## src/rtl/icache_responder.sv

```systemverilog
// Direct-mapped, read-only instruction cache with one-word frames.
// Hits are answered combinationally in IDLE; a miss parks the block in FETCH
// until the memory controller drops iwait, then the frame is refilled.
//
// state | meaning
// IDLE  | look up the request; answer hits, start a fill on a miss
// FETCH | single-word fill outstanding, waiting for iwait to drop
module icache_responder #(
  parameter int NFRAMES = 16,
  parameter int IDX_W   = 4,
  parameter int CNT_W   = 16
) (
  input  logic             CLK,
  input  logic             nRST,
  input  logic             halt,
  input  logic             imemREN,
  input  logic [31:0]      imemaddr,
  output logic             ihit,
  output logic [31:0]      imemload,
  input  logic             iwait,
  input  logic [31:0]      iload,
  output logic             iREN,
  output logic [31:0]      iaddr,
  output logic [CNT_W-1:0] hit_cnt,
  output logic [CNT_W-1:0] miss_cnt
);

  localparam int TAG_W = 32 - IDX_W - 2;

  typedef enum logic {
    IDLE  = 1'b0,
    FETCH = 1'b1
  } state_e;

  state_e             state_q, state_d;
  logic [NFRAMES-1:0] valid_q;
  logic [TAG_W-1:0]   tag_q  [NFRAMES];
  logic [31:0]        data_q [NFRAMES];
  logic [TAG_W-1:0]   miss_tag_q;
  logic [IDX_W-1:0]   miss_idx_q;
  logic [CNT_W-1:0]   hit_cnt_q, miss_cnt_q;

  logic [IDX_W-1:0]   req_idx;
  logic [TAG_W-1:0]   req_tag;
  logic               frame_valid;
  logic               lookup_hit;
  logic               start_miss;
  logic               fill;

  // Byte offset is irrelevant for word fetches.
  logic unused_offset;
  assign unused_offset = ^imemaddr[1:0];

  assign req_idx     = imemaddr[IDX_W+1:2];
  assign req_tag     = imemaddr[31:IDX_W+2];
  assign frame_valid = valid_q[req_idx];
  assign lookup_hit  = frame_valid && (tag_q[req_idx] == req_tag);
  assign imemload    = frame_valid ? data_q[req_idx] : 32'h0;
  assign hit_cnt     = hit_cnt_q;
  assign miss_cnt    = miss_cnt_q;

  // Next-state and handshake outputs; hits are only ever reported from IDLE.
  always_comb begin
    state_d    = state_q;
    ihit       = 1'b0;
    iREN       = 1'b0;
    iaddr      = 32'h0;
    start_miss = 1'b0;
    fill       = 1'b0;
    case (state_q)
      IDLE: begin
        if (imemREN && !halt) begin
          if (lookup_hit) begin
            ihit = 1'b1;
          end else begin
            start_miss = 1'b1;
            state_d    = FETCH;
          end
        end
      end
      FETCH: begin
        iREN  = 1'b1;
        iaddr = {miss_tag_q, miss_idx_q, 2'b00};
        if (!iwait) begin
          fill    = 1'b1;
          state_d = IDLE;
        end
      end
      default: state_d = IDLE;
    endcase
  end

  // State register.
  always_ff @(posedge CLK or negedge nRST) begin
    if (!nRST) begin
      state_q <= IDLE;
    end else begin
      state_q <= state_d;
    end
  end

  // Frame storage; a fill overwrites whatever occupied the latched frame.
  always_ff @(posedge CLK or negedge nRST) begin
    if (!nRST) begin
      valid_q <= '0;
      for (int i = 0; i < NFRAMES; i++) begin
        tag_q[i]  <= '0;
        data_q[i] <= '0;
      end
    end else if (fill) begin
      valid_q[miss_idx_q] <= 1'b1;
      tag_q[miss_idx_q]   <= miss_tag_q;
      data_q[miss_idx_q]  <= iload;
    end
  end

  // Miss address is captured once so the fill ignores later address changes.
  always_ff @(posedge CLK or negedge nRST) begin
    if (!nRST) begin
      miss_tag_q <= '0;
      miss_idx_q <= '0;
    end else if (start_miss) begin
      miss_tag_q <= req_tag;
      miss_idx_q <= req_idx;
    end
  end

  // Saturating performance counters.
  always_ff @(posedge CLK or negedge nRST) begin
    if (!nRST) begin
      hit_cnt_q  <= '0;
      miss_cnt_q <= '0;
    end else begin
      if (ihit && (hit_cnt_q != '1)) begin
        hit_cnt_q <= hit_cnt_q + CNT_W'(1);
      end
      if (start_miss && (miss_cnt_q != '1)) begin
        miss_cnt_q <= miss_cnt_q + CNT_W'(1);
      end
    end
  end

endmodule

```

## config.mk

```make
export PLATFORM = ihp-sg13g2
export DESIGN_NAME = icache_responder
export DESIGN_NICKNAME = d
export VERILOG_FILES = /design/src/rtl/icache_responder.sv
export SDC_FILE = /design/constraint.sdc
export NUM_CORES = 1
export LEC_CHECK = 0
export ABC_AREA = 1
export ABC_CLOCK_PERIOD_IN_PS = 5200
export CORE_UTILIZATION = 60
export CTS_CLUSTER_DIAMETER = 60
export DETAILED_ROUTE_END_ITERATION = 8
export DONT_BUFFER_PORTS = 1
export GPL_ROUTABILITY_DRIVEN = 0
export PLACE_DENSITY = 0.81
export SYNTH_ARGS = -nofsm -noshare
export SYNTH_HDL_FRONTEND = slang
export SYNTH_SLANG_ARGS = --single-unit
```

## constraint.sdc

```tcl
create_clock -name CLK -period 5.2 [get_ports CLK]
set_input_delay 1.56 -clock CLK [delete_from_list [all_inputs] [get_ports CLK]]
set_output_delay 1.56 -clock CLK [all_outputs]
set_load 0.02 [all_outputs]
```

==> flow_summary.toml, run 1 <==
[finish]
fin_area_um2 = 102000
multi_input_area_um2 = 33400
area_delta_synth_final_pct = 13.1
final_nets = 6500
layout_common_cells = "1433 x nand2_1, 1267 x o21ai_1, 1007 x dfrbpq_1"
seq_area_um2 = 49300
layout_commonest_cell = "nand2_1"
final_core_util_pct = 68.8
drive_gt1_share_pct = 6.49
n_antenna_cell = 0
stdcell_count = 6460
nFillCells = 6467

[detailed_routing]
drt-total-wl_mm = 199
vias = 44100
drc = 0
drtIter0Drc = 3167
via_per_inst = 6.82
drtAntennaViolNets = 0
avgRoutedWirePerCell_um = 30.7
firstDrtPassIters = 5

[power]
total_power_mw = 25.1
p_leak_nw = 3630
peakVddDrop_uv = 20500
power_density_nw_per_um2 = 247

[sta]
setup_slack_ns = -0.00625
hold_violations = 0
fmax_ghz = 0.192
max_slew_margin_pct = 54.1
worst_slew_pin_slew_ns = 1.15
finalCritPeriodShare_pct = 100
maxSlewViolCount = 0
tns_ns = -0.00625
setup_viol = 1
finClkSkew_ns = 0.0124
rsz0062_at_grt = "yes"
holdWs_ns = 0.278
drv_fanout = 1
fin_crit_ns = 5.21

[hold_path]
min-delay-start = "valid_q[14]$_DFFE_PN0P_"
hold_class = "flip-flop to flip-flop"

[grt]
grt_max_degree = 594
grt_usage_pct = 13.9
grt.overflow.total = 0
antenna_found_initial = 1
grt_pass1_vias = 42100
grt_pass1_wl_mm = 301

[synthesis]
synthCells = 5877
synth_seq_cells = 1007
ys_warn_count = 1
synthesis.area_um2 = 89800
synthDistinctLibCells = 29
seq_area_frac_synth_pct = 54.9
synth_area_per_cell_um2 = 15.3
synth-main-ff-cell = "dfrbpq_1"

[worst_setup_path]
crit_buf_inv = 6
crit_top_cell = "nand3_1"
crit_family = "simple AND/OR/NAND/NOR gates"
endpoint_kind = "output pin"
crit_fanout = 593
crit_type = "input port to output pin"
critical-path-slowest-cell = "nor3_2"
r2r_start = "tag_q[4]$_DFFE_PN0P_"
critPathLaunch = "imemaddr[4]"
worst_ep_required_time_ns = 3.64
start_kind = "input port"
path_cells = "inv_16 -> buf_16 -> buf_16 -> nand2b_1 -> nand3_1 -> nand3_1 -> nand3_1 -> buf_1 -> buf_1 -> nand3_1 -> nand2_2 -> nor2b_2 -> nand4_1 -> nor3_2 -> nand2_2 -> nor3_2 -> buf_2"
crit_arrival_ns = 3.65
slowest_delay_ns = 0.17

[clocking]
tritoncts = "done"
numCtsBuffers = 182
hold_buffers = 0
clk_latency_ns = 0.40
clockBufferDepth = 4
h-tree-depth = 5
clkSlewWorstSetupHoldPaths_ns = 0.02
cts-root-buf = "buf_16"
cts_num_sinks = 1007

[place]
dp_worst_setup_slack_ns = -0.183
portBuffers = 0
post_dp_cell_area_um2 = 92000
dpl.hpwl_mm = 136
dp_cells = 6218

[floorplanning]
die_area_um2 = 178000
placementRows = 101
io_pins = 167
core_um2 = 148000
fp.dieW_um = 422
initial_core_util_pct = 60.9
num_tap_cells = 0
fp.dieH_um = 422

[status]
status = "complete, but fails checks"
failed_checks = "fanout limit, setup timing"

[flow_run]
drv_cap = 0
-- where the power goes --
group / internal [mW] / switching (mW)
Clock: 5.33 / 2.49
Combinational: 1.19 / 1.70
Sequential: 13.6 / 0.784
Total: 20.1 / 4.98
-- cells by family (layout without fill, tap and decap cells) --
| logic type | after synthesis | in the layout | synth area share [%] |
|---|---|---|---|
| flops | 1007 | 1007 | 54.9 |
| compound gates | 1569 | 1569 | 16.0 |
| mux | 24 | 24 | 0.485 |
| xor+xnor | 23 | 23 | 0.372 |
| buf+inv | 961 | 1543 | 7.99 |
| other cells | 1 | 2 | 0.00808 |
| simple gates | 2292 | 2292 | 20.3 |
-- cells in the mapped netlist, types with 10 or more instances --
library cell | number | area (um2)
a21oi_1 | 277 | 2510
a221oi_1 | 15 | 218
a22oi_1 | 10 | 108
buf_1 | 416 | 3020
buf_2 | 36 | 327
buf_4 | 48 | 697
buf_8 | 32 | 755
dfrbpq_1 | 1007 | 49300
inv_1 | 426 | 2320
mux2_1 | 24 | 435
nand2_1 | 1441 | 10500
nand2_2 | 24 | 261
nand2b_1 | 108 | 980
nand3_1 | 438 | 3970
nand3b_1 | 46 | 584
nand4_1 | 36 | 392
nor2_1 | 165 | 1200
nor2b_1 | 11 | 99.8
nor2b_2 | 10 | 127
nor3_1 | 11 | 99.8
o21ai_1 | 1267 | 11500
xnor2_1 | 13 | 189
xor2_1 | 10 | 145
-- final timing paths --
check / endpoint / slack (ns) / cells after the start
setup / recovery: ihit / -0.006 / 17
hold / removal: valid_q[14]$_DFFE_PN0P_ / 0.28 / 1
setup reg to reg: miss_idx_q[1]$_DFFE_PN0P_ / 2.14 / 30
hold reg to reg: valid_q[14]$_DFFE_PN0P_ / 0.28 / 1
max in group asynchronous: tag_q[37]$_DFFE_PN0P_ / 2.58 / 7
min in group asynchronous: data_q[391]$_DFFE_PN0P_ / 1.35 / 1
-- final cells by class --
cell class / instances / share of cell area, %
timing repair buffer: 902 / 7.50
inverter: 428 / 2.33
clock buffer: 192 / 8.49
multi-input combinational: 3908 / 32.9
clock inverter: 21 / 0.145
tie: 2 / 0.0143
sequential: 1007 / 48.6
-- repair_timing --
item                                    CTS  global route
endpoints found under the setup margin   29            33
resized for setup                        13            93
setup buffers                             1            28
pin swaps                                 0            29
cloned                                    0             0
-- flip-flops by register name, indices dropped and copies added, names as in the netlist --
name,flops
state_q,1
valid_q,16
miss_cnt,16
miss_idx_q,4
data_q,512
miss_tag_q,26
tag_q,416
hit_cnt,16
-- worst reg2reg max path, delay by kind of cell (launching register included) --
family | cells | stage delay, ns
and+or+nand+nor | 12 | 1.39
DFF | 1 | 0.17
AOI/OAI and AO/OA | 1 | 0.05
buffers and inverters | 17 | 1.32
-- metal layers --
| layer | global-route usage [%] | up-vias | wire length [um] |
|---|---|---|---|
| Metal4 | 0.654 | 38 | 13300 |
| Metal5 | 0.0287 | - | 337 |
| Metal2 | 33.7 | 20800 | 96200 |
| Metal3 | 22.4 | 1970 | 88700 |
| Metal1 | - | 21200 | - |
(Power assumes the default switching activity.)
==> inputs of run 2 (changes only) <==
--- a/config.mk
+++ b/config.mk
@@ -7,12 +7,12 @@
 export LEC_CHECK = 0
 export ABC_AREA = 1
 export ABC_CLOCK_PERIOD_IN_PS = 5200
-export CORE_UTILIZATION = 60
+export CORE_UTILIZATION = 35
 export CTS_CLUSTER_DIAMETER = 60
 export DETAILED_ROUTE_END_ITERATION = 8
 export DONT_BUFFER_PORTS = 1
 export GPL_ROUTABILITY_DRIVEN = 0
-export PLACE_DENSITY = 0.81
+export PLACE_DENSITY = 0.53
 export SYNTH_ARGS = -nofsm -noshare
 export SYNTH_HDL_FRONTEND = slang
 export SYNTH_SLANG_ARGS = --single-unit
==> run 2 against run 1 <==
The flow finishes with violations (fanout limit). Highest routed layer is now Metal4. Clock skew grew 0.0081 ns. Cell area grew 2.2%. Clock-buffer cell count grew 23. Via count shrank 5.4%. First-iteration DRC count shrank 40%. Global-route usage shrank 4.9 points. Critical path type unchanged.
==> flow_summary.toml, run 2 (synthesis gave the netlist of run 1 again) <==
[floorplanning]
fp.dieH_um = 542
fp.dieW_um = 542
num_tap_cells = 0
io_pins = 167
die_area_um2 = 293000
placementRows = 133
core_um2 = 254000
initial_core_util_pct = 35.3

[clocking]
clockBufferDepth = 4
cts-root-buf = "buf_16"
clkSlewWorstSetupHoldPaths_ns = 0.02
cts_num_sinks = 1007
clk_latency_ns = 0.43
hold_buffers = 0
h-tree-depth = 5
tritoncts = "done"
numCtsBuffers = 190

[sta]
finalCritPeriodShare_pct = 94.8
maxSlewViolCount = 0
max_slew_margin_pct = 76.5
fin_crit_ns = 4.93
worst_slew_pin_slew_ns = 0.590
fmax_ghz = 0.203
hold_violations = 0
setup_viol = 0
drv_fanout = 6
rsz0062_at_grt = "yes"
finClkSkew_ns = 0.0206

[grt]
grt_usage_pct = 9.06
grt_pass1_wl_mm = 313
grt.overflow.total = 0
grt_max_degree = 594
grt_pass1_vias = 42400
antenna_found_initial = 1

[detailed_routing]
drtAntennaViolNets = 0
vias = 41700
drtIter0Drc = 1906
drc = 0
firstDrtPassIters = 5
wl_metal3_mm = 99.3
wl_metal4_mm = 4.37
wl_metal2_mm = 108
drt-total-wl_mm = 212
via_per_inst = 6.39
avgRoutedWirePerCell_um = 32.5

[power]
peakVddDrop_uv = 7560
p_leak_nw = 10000
power_density_nw_per_um2 = 249

[worst_setup_path]
crit_buf_inv = 7
cp_num_cells = 17
reg2reg_depth = 9
r2r_start = "state_q$_DFF_PN0_"
critPathLaunch = "imemaddr[4]"
path_cells = "buf_16 -> inv_4 -> buf_8 -> buf_16 -> buf_1 -> nand2_1 -> nand3_1 -> nand3_1 -> nand3_1 -> nand2_1 -> nand2_1 -> nand4_1 -> nor2_1 -> nand4_1 -> nor3_2 -> buf_2 -> buf_8"
slowest_delay_ns = 0.17
critical-path-slowest-cell = "buf_1"
start_kind = "input port"
worst_ep_required_time_ns = 3.64
endpoint_kind = "output pin"
crit_type = "input port to output pin"
crit_fanout = 188
crit_family = "simple AND/OR/NAND/NOR gates"
crit_arrival_ns = 3.37

[finish]
reg.largest.list = "data_q x512, tag_q x416, miss_tag_q x26"
stdcell_count = 6529
largest_reg_flops = 512
area_delta_synth_final_pct = 15.6
layout_common_cells = "1429 x nand2_1, 1267 x o21ai_1, 1007 x dfrbpq_1"
layout_commonest_cell = "nand2_1"
final_core_util_pct = 40.8
regMostFlops = "data_q"
drive_gt1_share_pct = 7.35
nFillCells = 15800
final_nets = 6538

[status]
failed_checks = "fanout limit"
status = "complete, but fails checks"

[place]
dpl.hpwl_mm = 147
dp_cells = 6265
portBuffers = 0

[hold_path]
min-delay-start = "tag_q[267]$_DFFE_PN0P_"
whs_path_depth = 2
hold_class = "flip-flop to flip-flop"

[flow_run]
drv_cap = 0
-- run 2: cell count changes in the layout (fill, tap and decap cells not counted), sizes merged --
| cell | change |
|---|---|
| antennanp | +1 |
| buf | +53 |
| inv | +15 |
-- run 2: tightest hold or removal path, stage by stage, from the launching register on --
cell      delay, ns
dfrbpq_1       0.17
nand2_1        0.04
o21ai_1        0.04
-- run 2: where the power goes --
part / internal, mW / switching (mW)
Sequential: 13.6 / 0.726
Clock: 5.96 / 2.72
Combinational: 1.24 / 1.65
-- run 2: repair_timing --
item                                    4_1_cts  5_1_grt
resized for setup                            72       47
cloned                                        0        4
setup buffers                                 3        5
pin swaps                                     8       23
endpoints found under the setup margin       33       33
-- run 2: final timing paths --
| check | endpoint | slack, ns |
|---|---|---|
| max reg2reg | data_q[16]$_DFFE_PN0P_ | 2.53 |
| min in group asynchronous | data_q[388]$_DFFE_PN0P_ | 1.51 |
| min | tag_q[267]$_DFFE_PN0P_ | 0.28 |
| max in group asynchronous | data_q[122]$_DFFE_PN0P_ | 2.63 |
| min reg2reg | tag_q[267]$_DFFE_PN0P_ | 0.28 |
| max | ihit | 0.27 |
-- run 2: final cells by class --
cell class                 count  area [um2]  area share, %
antenna                        1        5.44        0.00524
clock buffer                 215        9620           9.27
clock inverter                36         252          0.243
inverter                     428        2370           2.28
multi-input combinational   3908       33500           32.2
sequential                  1007       49300           47.5
tie                            2        14.5         0.0140
timing repair buffer         932        8750           8.43
-- run 2: stage by stage --
step	worst slack (ns)	instance area, um2	hold slack, ns	TNS (ns)	total power, mW
5_1_grt	-0.472	104000	0.291	-3.38	26.8
4_1_cts	-0.511	103000	0.286	-8.11	25.9
3_5_place_dp	-0.487	93000	0.278	-9.23	17.2
6_report	0.271	104000	0.283	0	25.9
2_1_floorplan	0.688	89800	0.263	0	16.2
3_3_place_gp	-0.689	93000	0.273	-16.63	17.1
-- run 2: per-layer routing --
metal	global-route usage, %	up-vias	share of wire, %
Metal4	0.0351	0	2.1
Metal1	-	21300	-
Metal3	15.4	600	47
Metal2	21.3	19800	51
Metal5	0	-	0
